==> src/rtl/lsu_mem_port_pkg.sv <==
// lsu_mem_port_pkg: func3 codes, LSU state encoding and access-size helpers
package lsu_mem_port_pkg;
  localparam logic [2:0] F3_LB  = 3'b000;
  localparam logic [2:0] F3_LH  = 3'b001;
  localparam logic [2:0] F3_LW  = 3'b010;
  localparam logic [2:0] F3_LBU = 3'b100;
  localparam logic [2:0] F3_LHU = 3'b101;
  localparam logic [2:0] F3_SB  = 3'b000;
  localparam logic [2:0] F3_SH  = 3'b001;
  localparam logic [2:0] F3_SW  = 3'b010;
  typedef enum logic [1:0] {IDLE, ACC0, ACC1, RESP} lsu_state_e;
  function automatic logic [3:0] size_mask(input logic [1:0] sz);
    return sz == 2'b00 ? 4'b0001 : sz == 2'b01 ? 4'b0011 : 4'b1111;
  endfunction
  function automatic logic f3_valid(input logic we, input logic [2:0] f3);
    return we ? (f3 == F3_SB || f3 == F3_SH || f3 == F3_SW)
              : (f3 == F3_LB || f3 == F3_LH || f3 == F3_LW || f3 == F3_LBU || f3 == F3_LHU);
  endfunction
endpackage

==> src/rtl/lsu_mem_port_align.sv <==
// lsu_align: byte mask, lane-shifted store data and merged/extended load data
module lsu_align
  import lsu_mem_port_pkg::*;
(
  input  logic [2:0]  func3_i,
  input  logic [1:0]  off_i,
  input  logic [31:0] wdata_i,
  input  logic [31:0] lo_i,
  input  logic [31:0] hi_i,
  output logic [6:0]  m7_o,
  output logic [63:0] wide_o,
  output logic [31:0] rdata_o
);
  logic [31:0] x;
  always_comb begin
    m7_o    = {3'b000, size_mask(func3_i[1:0])} << off_i;
    wide_o  = {32'h0, wdata_i} << {off_i, 3'b000};
    x       = 32'({hi_i, lo_i} >> {off_i, 3'b000});
    rdata_o = func3_i == F3_LB  ? {{24{x[7]}}, x[7:0]}   :
              func3_i == F3_LH  ? {{16{x[15]}}, x[15:0]} :
              func3_i == F3_LBU ? {24'h0, x[7:0]}        :
              func3_i == F3_LHU ? {16'h0, x[15:0]}       : x;
  end
endmodule

==> src/rtl/lsu_mem_port.sv <==
// lsu_mem_port: load/store bus initiator; cpu_* request/stall/done side, mem_* word-beat side
module lsu_mem_port
  import lsu_mem_port_pkg::*;
#(
  parameter int unsigned TIMEOUT = 256
) (
  input  logic        clk,
  input  logic        rst_n,
  input  logic        cpu_valid,
  input  logic        cpu_we,
  input  logic [2:0]  cpu_func3,
  input  logic [31:0] cpu_addr,
  input  logic [31:0] cpu_wdata,
  output logic        cpu_stall,
  output logic        cpu_done,
  output logic [31:0] cpu_rdata,
  output logic        cpu_err,
  output logic        mem_req,
  output logic        mem_we,
  output logic [31:0] mem_addr,
  output logic [3:0]  mem_be,
  output logic [31:0] mem_wdata,
  input  logic        mem_ready,
  input  logic [31:0] mem_rdata
);
  localparam logic [31:0] TO_LIM = 32'(TIMEOUT) - 32'd1;
  lsu_state_e  state_q, state_d;
  logic        we_q, we_d, err_q, err_d;
  logic [2:0]  f3_q, f3_d;
  logic [31:0] addr_q, addr_d, wdata_q, wdata_d, lo_q, lo_d, rdata_q, rdata_d, cnt_q, cnt_d;
  logic [6:0]  m7;
  logic [63:0] wide;
  logic [31:0] ld_data;
  logic        acc, b1;
  lsu_align u_align (
    .func3_i (f3_q),
    .off_i   (addr_q[1:0]),
    .wdata_i (wdata_q),
    .lo_i    (state_q == ACC0 ? mem_rdata : lo_q),
    .hi_i    (mem_rdata),
    .m7_o    (m7),
    .wide_o  (wide),
    .rdata_o (ld_data)
  );
  always_ff @(posedge clk or negedge rst_n) begin
    if (!rst_n) begin
      state_q <= IDLE;
      we_q    <= 1'b0;
      err_q   <= 1'b0;
      f3_q    <= '0;
      addr_q  <= '0;
      wdata_q <= '0;
      lo_q    <= '0;
      rdata_q <= '0;
      cnt_q   <= '0;
    end else begin
      state_q <= state_d;
      we_q    <= we_d;
      err_q   <= err_d;
      f3_q    <= f3_d;
      addr_q  <= addr_d;
      wdata_q <= wdata_d;
      lo_q    <= lo_d;
      rdata_q <= rdata_d;
      cnt_q   <= cnt_d;
    end
  end
  always_comb begin
    state_d = state_q;
    we_d    = we_q;
    err_d   = err_q;
    f3_d    = f3_q;
    addr_d  = addr_q;
    wdata_d = wdata_q;
    lo_d    = lo_q;
    rdata_d = rdata_q;
    cnt_d   = cnt_q;
    case (state_q)
      IDLE: if (cpu_valid) begin
        we_d    = cpu_we;
        f3_d    = cpu_func3;
        addr_d  = cpu_addr;
        wdata_d = cpu_wdata;
        cnt_d   = '0;
        if (f3_valid(cpu_we, cpu_func3)) state_d = ACC0;
        else begin
          state_d = RESP;
          err_d   = 1'b1;
          rdata_d = '0;
        end
      end
      ACC0, ACC1: if (mem_ready) begin
        cnt_d = '0;
        if (state_q == ACC0 && |m7[6:4]) begin
          lo_d    = mem_rdata;
          state_d = ACC1;
        end else begin
          state_d = RESP;
          err_d   = 1'b0;
          rdata_d = we_q ? 32'h0 : ld_data;
        end
      end else if (TIMEOUT != 0 && cnt_q == TO_LIM) begin
        state_d = RESP;
        err_d   = 1'b1;
        rdata_d = '0;
      end else cnt_d = cnt_q + 32'd1;
      default: state_d = IDLE;
    endcase
  end
  always_comb begin
    acc       = state_q == ACC0 || state_q == ACC1;
    b1        = state_q == ACC1;
    mem_req   = acc;
    mem_we    = acc && we_q;
    mem_addr  = acc ? {b1 ? addr_q[31:2] + 30'd1 : addr_q[31:2], 2'b00} : 32'h0;
    mem_be    = acc ? (b1 ? {1'b0, m7[6:4]} : m7[3:0]) : 4'h0;
    mem_wdata = acc ? (b1 ? wide[63:32] : wide[31:0]) : 32'h0;
    cpu_done  = state_q == RESP;
    cpu_stall = state_q != RESP && (cpu_valid || state_q != IDLE);
    cpu_rdata = rdata_q;
    cpu_err   = err_q;
  end
endmodule
==> config.mk <==
export PLATFORM = asap7
export DESIGN_NAME = lsu_mem_port
export DESIGN_NICKNAME = d
export VERILOG_FILES = /design/src/rtl/lsu_mem_port_pkg.sv /design/src/rtl/lsu_mem_port_align.sv /design/src/rtl/lsu_mem_port.sv
export SDC_FILE = /design/constraint.sdc
export NUM_CORES = 1
export LEC_CHECK = 0
export CAP_MARGIN = 0
export CORE_MARGIN = 2
export CORE_UTILIZATION = 40
export CORNER = BC
export CTS_CLUSTER_DIAMETER = 40
export DETAILED_ROUTE_END_ITERATION = 7
export DONT_BUFFER_PORTS = 1
export GPL_ROUTABILITY_DRIVEN = 1
export PLACE_DENSITY = 0.56
export SYNTH_ARGS = -nofsm -noshare
export SYNTH_HDL_FRONTEND = slang
export SYNTH_HIERARCHICAL = 1
export SYNTH_MINIMUM_KEEP_SIZE = 0
export SYNTH_SLANG_ARGS = --single-unit
export TNS_END_PERCENT = 10
==> constraint.sdc <==
# times in ps, capacitances in fF
create_clock -name clk -period 798 [get_ports clk]
set_input_delay 159.6 -clock clk [delete_from_list [all_inputs] [get_ports clk]]
set_output_delay 159.6 -clock clk [all_outputs]
set_load 10 [all_outputs]
==> asap7_excerpts/config.mk <==
# From asap7/config.mk (excerpt)
# A value set with ?= is a default, which the design's own settings replace.
export DONT_USE_CELLS          = *x1p*_ASAP7* *xp*_ASAP7*
export DONT_USE_CELLS          += SDF* ICG*
export PLACE_DENSITY ?= 0.60
export MIN_ROUTING_LAYER       ?= M2
export MIN_CLK_ROUTING_LAYER   ?= M4
export MAX_ROUTING_LAYER       ?= M7
==> asap7_excerpts/tech.lef <==
# From asap7/lef/asap7_tech_1x_201209.lef (excerpt)
LAYER M2
  TYPE ROUTING ;
  DIRECTION HORIZONTAL ;
  WIDTH 0.018 ;
  PITCH 0.045 0.036 ;
END M2
LAYER M3
  TYPE ROUTING ;
  DIRECTION VERTICAL ;
  PITCH 0.036 ;
  WIDTH 0.018 ;
END M3
LAYER M4
  TYPE ROUTING ;
  DIRECTION HORIZONTAL ;
  PITCH 0.048 ;
  WIDTH 0.024 ;
END M4
LAYER M5
  TYPE ROUTING ;
  DIRECTION VERTICAL ;
  PITCH 0.048 ;
  WIDTH 0.024 ;
END M5
LAYER M6
  TYPE ROUTING ;
  DIRECTION HORIZONTAL ;
  PITCH 0.064 ;
  WIDTH 0.032 ;
END M6
LAYER M7
  TYPE ROUTING ;
  DIRECTION VERTICAL ;
  PITCH 0.064 ;
  WIDTH 0.032 ;
  TYPE ROUTING ;
  DIRECTION VERTICAL ;
END M7
# From asap7/lef/asap7sc7p5t_28_R_1x_220121a.lef (excerpt)
SITE asap7sc7p5t
  CLASS CORE ;
  SIZE 0.054 BY 0.270 ;
END asap7sc7p5t
==> asap7_excerpts/setRC.tcl <==
# From asap7/setRC.tcl (excerpt)
# kohm/um and fF/um, for estimates until the routed wires are extracted.
set_layer_rc -layer M2 -resistance 4.62311E-02 -capacitance 1.84542E-01
set_layer_rc -layer M3 -resistance 3.63251E-02 -capacitance 1.53955E-01
set_layer_rc -layer M4 -resistance 2.03083E-02 -capacitance 1.89434E-01
set_layer_rc -layer M5 -resistance 1.93005E-02 -capacitance 1.71593E-01
set_layer_rc -layer M6 -resistance 1.18619E-02 -capacitance 1.76146E-01
set_layer_rc -layer M7 -resistance 1.25311E-02 -capacitance 1.47030E-01
set_wire_rc -signal -resistance 3.23151E-02 -capacitance 1.73323E-01
set_wire_rc -clock -resistance 5.13971E-02 -capacitance 1.44549E-01
==> asap7_excerpts/cells.lib <==
/* Parts of the Liberty data used for synthesis and timing (excerpt, values as in the source).
   Cells: for some kinds of gate, the type with the most total area after synthesis of the first
   run. It also covers part of the worst setup path after layout of the first run. Delay tables are
   given for some arcs of that path. Where several tables fit an arc's edges, the slowest sets its
   delay; tables that set no delay on this path are left out. Further tables are examples, with
   their first few index points only. All files have the units and conditions of the first.
   Everything else is left out. */
/* asap7/lib/NLDM/asap7sc7p5t_AO_RVT_FF_nldm_211120.lib.gz */
library (asap7sc7p5t_AO_RVT_FF_nldm_211120) {
  delay_model : table_lookup;
  capacitive_load_unit (1,ff);
  leakage_power_unit : "1pW";
  time_unit : "1ps";
  voltage_unit : "1V";
  nom_temperature : 0;
  nom_voltage : 0.77;
  operating_conditions (PVT_0P77V_0C) {
    process : 1;
    temperature : 0;
    voltage : 0.77;
  }
  lu_table_template (delay_template_7x7_x1) {
    variable_1 : input_net_transition;
    variable_2 : total_output_net_capacitance;
  }
  power_lut_template (power_template_7x7_x1) {
    variable_1 : input_transition_time;
    variable_2 : total_output_net_capacitance;
  }
  cell (AO21x1_ASAP7_75t_R) {
    area : 0.08748;
    leakage_power () {
      value : 82.0151;
    }
    pin (Y) {
      direction : output;
      function : "(A1 * A2) + (B)";
      max_capacitance : 46.08;
      internal_power () {
        related_pin : "B";
        when : "(!A1 * !A2)";
        rise_power (power_template_7x7_x1) {
          index_1 ("5, 10");
          index_2 ("0.72, 1.44, 2.88");
          values ( \
            "0.124563, 0.130423, 0.135505", \
            "0.118582, 0.123404, 0.128664" \
          );
        }
      }
    }
    pin (A1) {
      direction : input;
      capacitance : 0.620008;
      rise_capacitance : 0.620008;
      fall_capacitance : 0.611597;
    }
    pin (A2) {
      direction : input;
      capacitance : 0.634173;
      rise_capacitance : 0.634173;
      fall_capacitance : 0.634001;
    }
    pin (B) {
      direction : input;
      capacitance : 0.634463;
      rise_capacitance : 0.626818;
      fall_capacitance : 0.634463;
    }
  }
  cell (AO22x1_ASAP7_75t_R) {
    area : 0.13122;
    pin (Y) {
      direction : output;
      function : "(A1 * A2) + (B1 * B2)";
      max_capacitance : 46.08;
      timing () {
        related_pin : "B1";
        timing_sense : positive_unate;
        timing_type : combinational;
        when : "(!A1 * A2 * B2)";
        cell_fall (delay_template_7x7_x1) {
          index_1 ("5, 10, 20, 40, 80, 160, 320");
          index_2 ("0.72, 1.44, 2.88, 5.76, 11.52, 23.04, 46.08");
          values ( \
            "17.9028, 20.2715, 24.2617, 31.3879, 44.9181, 71.6076, 124.848", \
            "19.3033, 21.6672, 25.6709, 32.7941, 46.324, 73.0184, 126.269", \
            "22.463, 24.8038, 28.7521, 35.8788, 49.4147, 76.1011, 129.35", \
            "27.6652, 30.0832, 34.1575, 41.3251, 54.7311, 81.4161, 134.656", \
            "34.9541, 37.4638, 41.6523, 48.8804, 62.475, 89.286, 142.565", \
            "45.3248, 48.0885, 52.4411, 59.8622, 73.4862, 100.277, 153.65", \
            "60.9065, 64.1218, 68.9325, 76.4782, 90.3115, 116.981, 170.229" \
          );
        }
      }
    }
    pin (A1) {
      direction : input;
      capacitance : 0.415121;
      rise_capacitance : 0.415121;
      fall_capacitance : 0.414887;
    }
    pin (A2) {
      direction : input;
      capacitance : 0.451093;
      rise_capacitance : 0.445555;
      fall_capacitance : 0.451093;
    }
    pin (B1) {
      direction : input;
      capacitance : 0.439486;
      rise_capacitance : 0.439486;
      fall_capacitance : 0.434294;
    }
    pin (B2) {
      direction : input;
      capacitance : 0.466129;
      rise_capacitance : 0.466129;
      fall_capacitance : 0.465552;
    }
  }
}
/* asap7/lib/NLDM/asap7sc7p5t_INVBUF_RVT_FF_nldm_220122.lib.gz */
library (asap7sc7p5t_INVBUF_RVT_FF_nldm_211120) {
  lu_table_template (delay_template_7x7_x1) {
    variable_1 : input_net_transition;
    variable_2 : total_output_net_capacitance;
  }
  cell (INVx2_ASAP7_75t_R) {
    area : 0.05832;
    pin (Y) {
      direction : output;
      function : "!A";
      max_capacitance : 92.16;
      timing () {
        related_pin : "A";
        timing_sense : negative_unate;
        timing_type : combinational;
        cell_fall (delay_template_7x7_x1) {
          index_1 ("5, 10, 20, 40, 80, 160, 320");
          index_2 ("1.44, 2.88, 5.76, 11.52, 23.04, 46.08, 92.16");
          values ( \
            "4.47426, 6.20442, 9.5891, 16.3103, 29.6125, 56.3383, 109.688", \
            "5.5889, 7.70026, 11.1566, 17.8942, 31.1912, 57.9566, 111.218", \
            "7.02784, 9.84565, 14.151, 21.0103, 34.3626, 60.9401, 114.352", \
            "8.81972, 12.6278, 18.3764, 26.9845, 40.8532, 67.3162, 120.692", \
            "10.8972, 15.9492, 23.5895, 35.3561, 52.8341, 80.2448, 133.61", \
            "13.0908, 19.7824, 30.0078, 45.5245, 69.041, 104.484, 160.105", \
            "14.6247, 23.7224, 37.5652, 58.4144, 90.0868, 136.842, 207.862" \
          );
        }
      }
    }
    pin (A) {
      direction : input;
      capacitance : 1.32045;
      rise_capacitance : 1.31949;
      fall_capacitance : 1.32045;
    }
  }
}
/* asap7/lib/NLDM/asap7sc7p5t_SIMPLE_RVT_FF_nldm_211120.lib.gz */
library (asap7sc7p5t_SIMPLE_RVT_FF_nldm_250407) {
  cell (NOR2x1_ASAP7_75t_R) {
    area : 0.08748;
    cell_leakage_power : 45.8729;
    leakage_power () {
      value : 45.8729;
    }
    pin (Y) {
      direction : output;
      function : "(!A * !B)";
      max_capacitance : 46.08;
    }
    pin (A) {
      direction : input;
      capacitance : 1.08944;
      rise_capacitance : 1.05275;
      fall_capacitance : 1.08944;
    }
    pin (B) {
      direction : input;
      capacitance : 1.10419;
      rise_capacitance : 1.10419;
      fall_capacitance : 1.10223;
    }
  }
}
/* asap7/lib/NLDM/asap7sc7p5t_SEQ_RVT_FF_nldm_220123.lib */
library (asap7sc7p5t_SEQ_RVT_FF_nldm_220123) {
  power_lut_template (passive_power_template_7x1) {
    variable_1 : input_transition_time;
  }
  cell (DFFASRHQNx1_ASAP7_75t_R) {
    area : 0.37908;
    leakage_power () {
      value : 190.671;
    }
    pin (QN) {
      direction : output;
      function : "IQN";
      max_capacitance : 46.08;
    }
    pin (CLK) {
      direction : input;
      capacitance : 0.503152;
      rise_capacitance : 0.503152;
      fall_capacitance : 0.502958;
      internal_power () {
        when : "(!D * !RESETN * !SETN * !QN)";
        rise_power (passive_power_template_7x1) {
          index_1 ("5, 10, 20");
          values ( \
            "0.3345, 0.32966, 0.324972" \
          );
        }
      }
    }
    pin (D) {
      direction : input;
      capacitance : 0.623429;
      rise_capacitance : 0.623429;
      fall_capacitance : 0.620511;
    }
    pin (RESETN) {
      direction : input;
      capacitance : 0.802909;
      rise_capacitance : 0.802909;
      fall_capacitance : 0.800303;
    }
    pin (SETN) {
      direction : input;
      capacitance : 1.16446;
      rise_capacitance : 1.16211;
      fall_capacitance : 1.16446;
    }
    ff (IQN,IQNN) {
      clear : "!SETN";
      clocked_on : "CLK";
      next_state : "!D";
      preset : "!RESETN";
    }
  }
}
# [Cells and area after synthesis of the first run, for the excerpt's cell types]
[synth_cells_by_type] cell="DFFASRHQNx1" n=167 total_area_um2=63.306
[synth_cells_by_type] cell="AO21x1" n=205 total_area_um2=17.933
[synth_cells_by_type] cell="NOR2x1" n=146 total_area_um2=12.772
[synth_cells_by_type] cell="AO22x1" n=53 total_area_um2=6.955
[synth_cells_by_type] cell="types not in the excerpt (34)" n=755 total_area_um2=69.824
[synth_cells_by_type] cell="all cells" n=1326 total_area_um2=170.790

# [Worst setup path after layout of the first run, arc by arc]
# Loads are pin plus wire capacitance. Wire resistance can move a delay away from a plain table lookup.
[layout_path_start] path_type="flip-flop to output port" launch_clk_at_ps=66.7
[layout_path_arcs] cell="DFFASRHQNx1" arc="CLK to QN" edges="rise to fall" input_wire_delay_ps=0.0 in_slew_ps=12.6 fanout=2 output_load_fF=2.50 arc_delay_ps=47.3
[layout_path_arcs] cell="INVx2" arc="A to Y" edges="fall to rise" input_wire_delay_ps=0.1 in_slew_ps=25.3 fanout=1 output_load_fF=0.71 arc_delay_ps=7.3
[layout_path_arcs] cell="BUFx3" arc="A to Y" edges="rise to rise" input_wire_delay_ps=0.0 in_slew_ps=8.3 fanout=83 output_load_fF=65.81 arc_delay_ps=60.1
[layout_path_arcs] cell="INVx2" arc="A to Y" edges="rise to fall" input_wire_delay_ps=19.2 in_slew_ps=158.6 fanout=66 output_load_fF=56.68 arc_delay_ps=110.2
[layout_path_arcs] cell="AND2x2" arc="A to Y" edges="fall to fall" input_wire_delay_ps=12.8 in_slew_ps=182.0 fanout=8 output_load_fF=4.83 arc_delay_ps=51.3
[layout_path_arcs] cell="AO22x1" arc="B1 to Y" edges="fall to fall" input_wire_delay_ps=0.2 in_slew_ps=20.2 fanout=1 output_load_fF=0.72 arc_delay_ps=22.5
[layout_path_arcs] cell="AO22x1" arc="B2 to Y" edges="fall to fall" input_wire_delay_ps=0.1 in_slew_ps=10.4 fanout=1 output_load_fF=10.40 arc_delay_ps=42.0
[layout_capture] arrival_time_ps=441.4 t_required_ps=638.4 path_slack_ps=197.0

==> metrics.txt, run 1 <==
CP max stage cell=INVx2; total congestion overflow=0; CTS tree=built; Post-Syn Area per Cell=0.129 sq um; worst-path maximum fanout=83; CP Launch Type=flop; CTS Hold Bufs=0; final setup skew=4.12 ps; total CTS buffers=17; area grow syn2layout=5.43%; Placed Area=174 sq um; Fin. Hold Viols=0; drt pass-1 iters=4; final core utilization=43.2%; Num Clock Sinks=167; post-route ant nets=0; H-tree depth=4; pin count of the biggest net entering global routing=168; CORE AREA=417 sq um; Worst slew margin=30.5%; CTS Root Cell=BUFx4; Routed WL=around 4300 um; number of port buffers=0; Pins Over Slew Limit=0; Die X=between 20 and 25 um; Final period util=75.3%; critical path class=reg -> out; Cell Area, Synth=171 sq um; Peak supply drop=0.00382 V; DP HPWL=3110 um; fmax=approximately 1.7 GHz; sequential share of the synthesized area=37.1%; ratio of cells with drive above 1 in the final layout=23.2%; Hold WC Path Type=reg -> reg; Least-Margin Pin Slew=222 ps; Max Buffers Root-to-Sink=2; vias per inst=7.76; final setup violation count=0; die area=608 sq um; post-DR wirelength/cell=~2.8 um; postcts setup bufs=0; post-route cell area=180 sq um; num rows=75; Max Cap Violations=0; initial core utilization=41.0%; unrepaired setup endpoints after global routing=no; Leak=0.0903 uW; first-pass GRT wire length=6390 um; Post-Layout Cell Count=1,574; Post-Synthesis Cells=1,326; post-synthesis cell type count=38; Worst-path clk slew=roughly 13 ps; Critical Path AT=between 400 and 500 ps; fin nets=roughly 1,500; GRT Util Overall=8.42%; Async S/R FF share, synth=100%; Die H=24.7 um; crit-path max cell delay=110 ps; placed cells=about 1,500; Ports=209; detailed-route DRC error count=0; # diodes=0; ys flop type=DFFASRHQNx1; Power Total=2570 uW; latest clock arrival within the worst-skew pair=68 ps; delay-heaviest family, CP=buffers and inverters; crit path buf inv count=3; DRT iter0 DRCs=just over 300; power density over cell area=between 10,000 and 15,000 nW/um^2; Worst setup EP type=output port; status=complete, no violations; Crit path required time=638 ps; fill cell count=about 2,200; Synthesis Warnings=33; cells along the critical path=INVx2, BUFx3, INVx2, AND2x2, AO22x1, AO22x1; Fin Setup TNS=0 ps; Final Critical Period=601 ps; vias in the first global route=10,700; Vias=around 12,000; post_cts resized=0; Synth Register Bits=about 170; final estimated routing congestion in global placement=about 0.57
## layer usage
metal  global-route usage, %  vias to the layer above  wire length (um)
M2                      17.8                     6820              1600
M3                      15.0                      725              1900
M6                         0                        0                 0
M4                      5.32                      146               551
M7                         0                        -                 0
M1                         -                     4522                 -
M5                      3.68                        0               276
## cell usage after synthesis (23+ instances only)
master | instances | area (sq um)
AO21x1 | 205 | 17.9
DFFASRHQNx1 | 167 | 63.3
NOR2x1 | 146 | 12.8
AND2x2 | 118 | 10.3
INVx1 | 111 | 4.86
BUFx2 | 97 | 7.07
AND3x1 | 65 | 5.69
OR3x1 | 63 | 5.51
AO22x1 | 53 | 6.95
OA211x2 | 35 | 4.08
OA21x2 | 35 | 3.57
AO21x2 | 29 | 2.96
OAI21x1 | 24 | 2.80
OR4x1 | 23 | 2.35
## cells by family (layout without fill, tap and decap cells)
| family | Yosys count | count (layout) | share of synthesized area, % |
|---|---|---|---|
| and+or+nand+nor | 483 | 483 | 25.6 |
| buffers and inverters | 226 | 150 | 8.24 |
| xor gates and xnor gates | 24 | 24 | 2.25 |
| other | 3 | 177 | 0.0768 |
| AOI/OAI and AO/OA | 423 | 423 | 26.7 |
| DFF | 167 | 167 | 37.1 |
## path summary, 6_finish.rpt
| check | startpoint | to | slack (ps) | cells past startpoint |
|---|---|---|---|---|
| worst min register to register | cpu_err | cpu_err | 40 | 1 |
| worst min-delay path | cpu_err | cpu_err | 40 | 1 |
| worst max register to register | state_q[0] | cpu_rdata[11] | 337 | 10 |
| min in group asynchronous | rst_n | addr_q[16] | 74 | 0 |
| max in group asynchronous | rst_n | cpu_rdata[2] | 616 | 1 |
| worst max-delay path | addr_q[0] | mem_wdata[5] | 197 | 6 |
## cells in the final DEF (no fill, tap or decap), drive strengths merged, types with 2 or more instances in the layout
cell       count
OR4           25
DFFASRHQN    167
AOI211         8
XOR2          21
NOR2         146
AND3          65
AOI21         10
AND2         120
OAI21         24
OR5            7
NAND2         28
OA211         35
OAI22          2
AO22          53
OA21          35
OR3           64
TIEHI        167
OR2           17
AO21         234
XNOR2          3
AO211         16
BUF           31
INV          118
AO32           5
TIELO         10
AND4           9
## area by class of cell
cell class | count | area [sq um] | area share, %
Clock buffer | 25 | 4.64 | 2.57
Clock inverter | 7 | 0.860 | 0.478
Inverter | 112 | 4.97 | 2.76
Multi-Input combinational cell | 930 | 93.4 | 51.9
Sequential cell | 167 | 63.3 | 35.2
Tap cell | 150 | 4.37 | 2.43
Tie cell | 177 | 7.74 | 4.30
Timing Repair Buffer | 6 | 0.758 | 0.421
## power by group
| group | total, uW | switching (uW) | leakage, uW | internal [uW] |
|---|---|---|---|---|
| Sequential | 575 | 121 | 0.0184 | 454 |
| Clock | 295 | 129 | 0.00483 | 166 |
| Combinational | 1700 | 1040 | 0.0671 | 660 |
## registers in the layout, summed over array words and instances, names as in the netlist
name       flops
addr_q        32
cnt_q         32
cpu_err        1
cpu_rdata     32
f3_q           3
lo_q          32
state_q        2
wdata_q       32
we_q           1
## worst register-to-register path, delay by kind of cell, from the launching register on
family                 cells  stage delay (ps)
AO/OA/AOI/OAI              3               54
flip-flops                 1               69
buffers and inverters      2              109
AND/OR/NAND/NOR            5              215
## through the flow
step,setup slack [ps],hold WS (ps)
after floorplan,378,38.1
after global placement,284,39.7
after detailed placement,281,39.7
after CTS,204,40.0
after global routing,172,43.0
final,197,40.1
No activity file was read; power rests on OpenSTA's default activity.
==> run 2, diff against run 1 <==
PLACE_DENSITY = 0.58   (was 0.56)
clock period = 540 ps   (was 798 ps; I/O delays follow)
==> run 2 against run 1 <==
Die area is the same. Combinational power grew 46%. First-iteration DRC count shrank 19%. Critical path type unchanged. Largest power group unchanged.
==> metrics.txt, run 2 (synthesis results as in run 1) <==
Critical Path AT=365 ps; worst-path maximum fanout=13; Worst-path clk slew=14 ps; DP HPWL=around 3100 um; Reg power frac=22.5%; Vias=12,000; critical path depth in cells=6; Combinational Power Share=65.8%; post-DR wirelength/cell=roughly 2.7 um; critical path class=reg -> out; Final period util=87.5%; Final Critical Period=between 400 and 500 ps; Fin Setup TNS=0 ps; status=complete, no violations; Leak=between 0.09 and 0.1 uW; Multi-input gate area=between 90 and 100 sq um; Hold WC Path Type=in -> async; Die X=between 20 and 25 um; total congestion overflow=0; drt pass-1 iters=4; Sw Pwr=1890 uW; Worst slew margin=5.03%; Setup crit start=addr_q[2]; latest clock arrival within the worst-skew pair=68 ps; pin count of the biggest net entering global routing=168; power density over cell area=21,000 nW/um^2; Int Pwr=roughly 1900 uW; final estimated routing congestion in global placement=~0.57; most frequent cells in the layout=205 x AO21x1, 167 x DFFASRHQNx1, 167 x TIEHIx1, 146 x NOR2x1, 118 x AND2x2; Critical R2R Launch=state_q[0]; Worst Reg-to-Reg Cells=11; # diodes=0; post_cts resized=0; postcts setup bufs=0; cells along the critical path=OR3x1, OR5x1, OR4x1, OR4x1, XOR2x2, AND2x2; Ports=209; unrepaired setup endpoints after global routing=no; fill cell count=2,078; Worst setup EP type=output port; total CTS buffers=17; crit path buf inv count=0; Switching Fraction=50.1%; fin nets=1,516; final setup skew=just over 6 ps; first-pass GRT wire length=6380 um; initial core utilization=approximately 41%; CTS Root Cell=BUFx4; register-to-register path setup slack=130 ps; CP dominant cell by count=OR4x1; GRT Util Overall=8.41%; Pins Over Slew Limit=0; vias in the first global route=10,700; Die H=24.7 um; H-tree depth=4; Post-Place Worst Slack=138 ps; Crit path required time=432 ps; delay-heaviest family, CP=simple AND/OR/NAND/NOR gates; Num Clock Sinks=167; Final WS setup=between 60 and 70 ps; CORE AREA=~420 sq um; Peak supply drop=0.00511 V; Routed WL=approximately 4300 um; Fin. Hold Viols=0; CTS tree=built; CP max stage cell=OR5x1; DRT iter0 DRCs=253; ratio of cells with drive above 1 in the final layout=23.2%; Max Cap Violations=0; number of port buffers=0; FF/Latch Area=63.3 sq um; num rows=75; commonest non-fill, non-tap cell in the layout=AO21x1; crit-path max cell delay=about 63 ps; CP Launch Type=flop; die area=608 sq um; detailed-route DRC error count=0; Least-Margin Pin Slew=304 ps; post-route ant nets=0; vias per inst=7.65; Max Buffers Root-to-Sink=2; CTS Hold Bufs=0; clock share of power=a little under an eighth; final setup violation count=0; area grow syn2layout=5.40%; fmax=2.12 GHz
[run 2: cell type report]
cell class | instances | share of cell area, %
Clock inverter | 7 | 0.478
Sequential cell | 167 | 35.2
Tap cell | 150 | 2.43
Clock buffer | 24 | 2.62
Timing Repair Buffer | 7 | 0.340
Tie cell | 177 | 4.30
Inverter | 112 | 2.76
Multi-Input combinational cell | 930 | 51.9
[run 2: metal layers]
metal  track usage [%]  up-vias  routed length [um]
M7                   0        -                   0
M6                   0        0                   0
M5                4.25        2                 296
M4                4.92      145                 529
M3                15.4      656                1940
M2                17.1     6720                1550
M1                   -     4523                   -
[run 2: stage by stage]
stage	utilization (%)	std cells	total power, uW	instance area, sq um	hold WS, ps
floorplan	-	1500	3220	178	38.1
global placement	41.9	1543	3340	174	39.6
detailed placement	41.9	1543	3350	174	40.3
CTS	43.2	1574	3800	180	20.2
global route	43.2	1574	3920	180	19.0
finish	43.2	1574	3780	180	23.3
[run 2: worst paths after layout]
path                                       to
worst max-delay path             mem_addr[29]
worst min-delay path               addr_q[15]
worst max register to register  cpu_rdata[10]
worst min register to register        cpu_err
max in group asynchronous       cpu_rdata[15]
min in group clk                   addr_q[16]
[run 2: power groups by stage]
stage	logic (uW)	clock network (uW)	registers (uW)
2_1_floorplan	2400	0	824
5_1_grt	2590	472	862
6_report	2490	444	849
3_5_place_dp	2490	0	858
4_1_cts	2490	455	850
3_3_place_gp	2480	0	858
==> run 3, diff against run 2 <==
CORE_MARGIN = 0.75   (was 2)
CTS_BUF_LIST = BUFx16f_ASAP7_75t_R   (was default)
==> run 3 against run 2 <==
Non-clock buffer count shrank 1. The flow now finishes with violations (max-slew violations). Via count is essentially flat. Critical endpoint is now mem_be[3]. Clock power grew 14%. Sequential share of layout area shrank 0.17 points. First-iteration DRC count grew 13%. Wire length shrank 6.3%. Clock skew grew 2.3 ps.
==> metrics.txt, run 3 (synthesis results as in run 1) <==
first-pass GRT wire length=~6000 um; GRT Util Overall=9.99%; DP HPWL=2870 um; initial core utilization=40.3%; crit path buf inv count=2; vias in the first global route=about 11,000; ratio of cells with drive above 1 in the final layout=22.9%; Hold WC Path Type=reg -> reg; Routed WL=4040 um; Least-Margin Pin Slew=324 ps; CTS Root Cell=BUFx16f; CTS tree=built; final core utilization=a little over two fifths; Max Buffers Root-to-Sink=2; Leak=0.0915 uW; total CTS buffers=17; num rows=76; CORE AREA=423 sq um; Vias=12,000; unrepaired setup endpoints after global routing=no; Fin Setup TNS=0 ps; detailed-route DRC error count=0; latest clock arrival within the worst-skew pair=51 ps; Max Cap Violations=0; critical path class=reg -> out; Num Clock Sinks=roughly 170; cells along the critical path=INVx2, INVx3, OAI21x1, AND3x1; Crit path required time=432 ps; total congestion overflow=0; crit-path max cell delay=62 ps; post-DR wirelength/cell=roughly 2.6 um; worst-path maximum fanout=68; fmax=2.21 GHz; CP Launch Type=flop; Worst-path clk slew=10 ps; status=finished with violations; Ports=209; H-tree depth=4; pin count of the biggest net entering global routing=168; drt pass-1 iters=4; Die X=22.2 um; Fin. Hold Viols=0; Worst setup EP type=output port; die area=491 sq um; DRT iter0 DRCs=286; final setup violation count=0; delay-heaviest family, CP=buffers and inverters; final setup skew=8.49 ps; fin nets=1,515; power density over cell area=~21,000 nW/um^2; Pins Over Slew Limit=15; Peak supply drop=about 0.006 V; number of port buffers=0; vias per inst=between 7 and 8; final estimated routing congestion in global placement=0.579; Final Critical Period=around 450 ps; failing checks=max-slew violations; Worst slew margin=-1.29%; area grow syn2layout=5.92%; # diodes=0; postcts setup bufs=0; Critical Path AT=~340 ps; post_cts resized=0; Final period util=83.8%; CP max stage cell=INVx3; Die H=22.2 um; most frequent cells in the layout=205 x AO21x1, 167 x DFFASRHQNx1, 167 x TIEHIx1, 146 x NOR2x1, 118 x AND2x2; post-route ant nets=0; commonest non-fill, non-tap cell in the layout=AO21x1; CTS Hold Bufs=0
## run 3: cell types whose count changed in the layout (fill, tap and decap cells not counted), sizes merged
cell and delta:
BUF -8, CKINVDC -1, INV +9
## run 3: path summary, 6_finish.rpt
kind	from	end	slack (ps)	depth (start not counted)
setup / recovery	addr_q[1]	mem_be[3]	87	4
min in group asynchronous	rst_n	addr_q[21]	41	0
hold reg to reg	cpu_err	cpu_err	39	1
hold / removal	cpu_err	cpu_err	39	1
max in group asynchronous	rst_n	cpu_rdata[6]	400	0
setup reg to reg	addr_q[1]	cpu_rdata[11]	139	7
## run 3: metrics by stage
step           power (uW)  setup WS [ps]  hold slack (ps)  instance area [sq um]  std cells
5_1_grt              3960           76.3             40.9                    181       1576
2_1_floorplan        3220            172             38.1                    178       1500
4_1_cts              3840           85.3             37.6                    181       1576
3_3_place_gp         3320            143             40.6                    175       1544
3_5_place_dp         3330            141             39.8                    175       1544
6_report             3830           87.5             39.5                    181       1576
## run 3: final cells by class
cell class	count	area [sq um]
fillers	2161	242
tie cells	177	7.74
flip-flops and latches	167	63.3
repair buffers	6	0.642
inverters	112	4.97
clock inverters	15	0.933
multi-input cells	930	93.4
well taps	152	4.43
clock buffers	17	5.45
## run 3: power by group
part,internal [uW],total (uW),switching [uW]
Sequential,673,852,179
Clock,298,504,206
Combinational,965,2480,1510
## run 3: routing by layer
| layer | vias to the layer above | global-route usage [%] | routed length [um] |
|---|---|---|---|
| M1 | 4522 | - | - |
| M2 | 6687 | 21.8 | 1510 |
| M3 | 688 | 18.9 | 1870 |
| M4 | 144 | 4.73 | 440 |
| M5 | 0 | 4.02 | 220 |
| M6 | 0 | 0 | 0 |
| M7 | - | 0 | 0 |
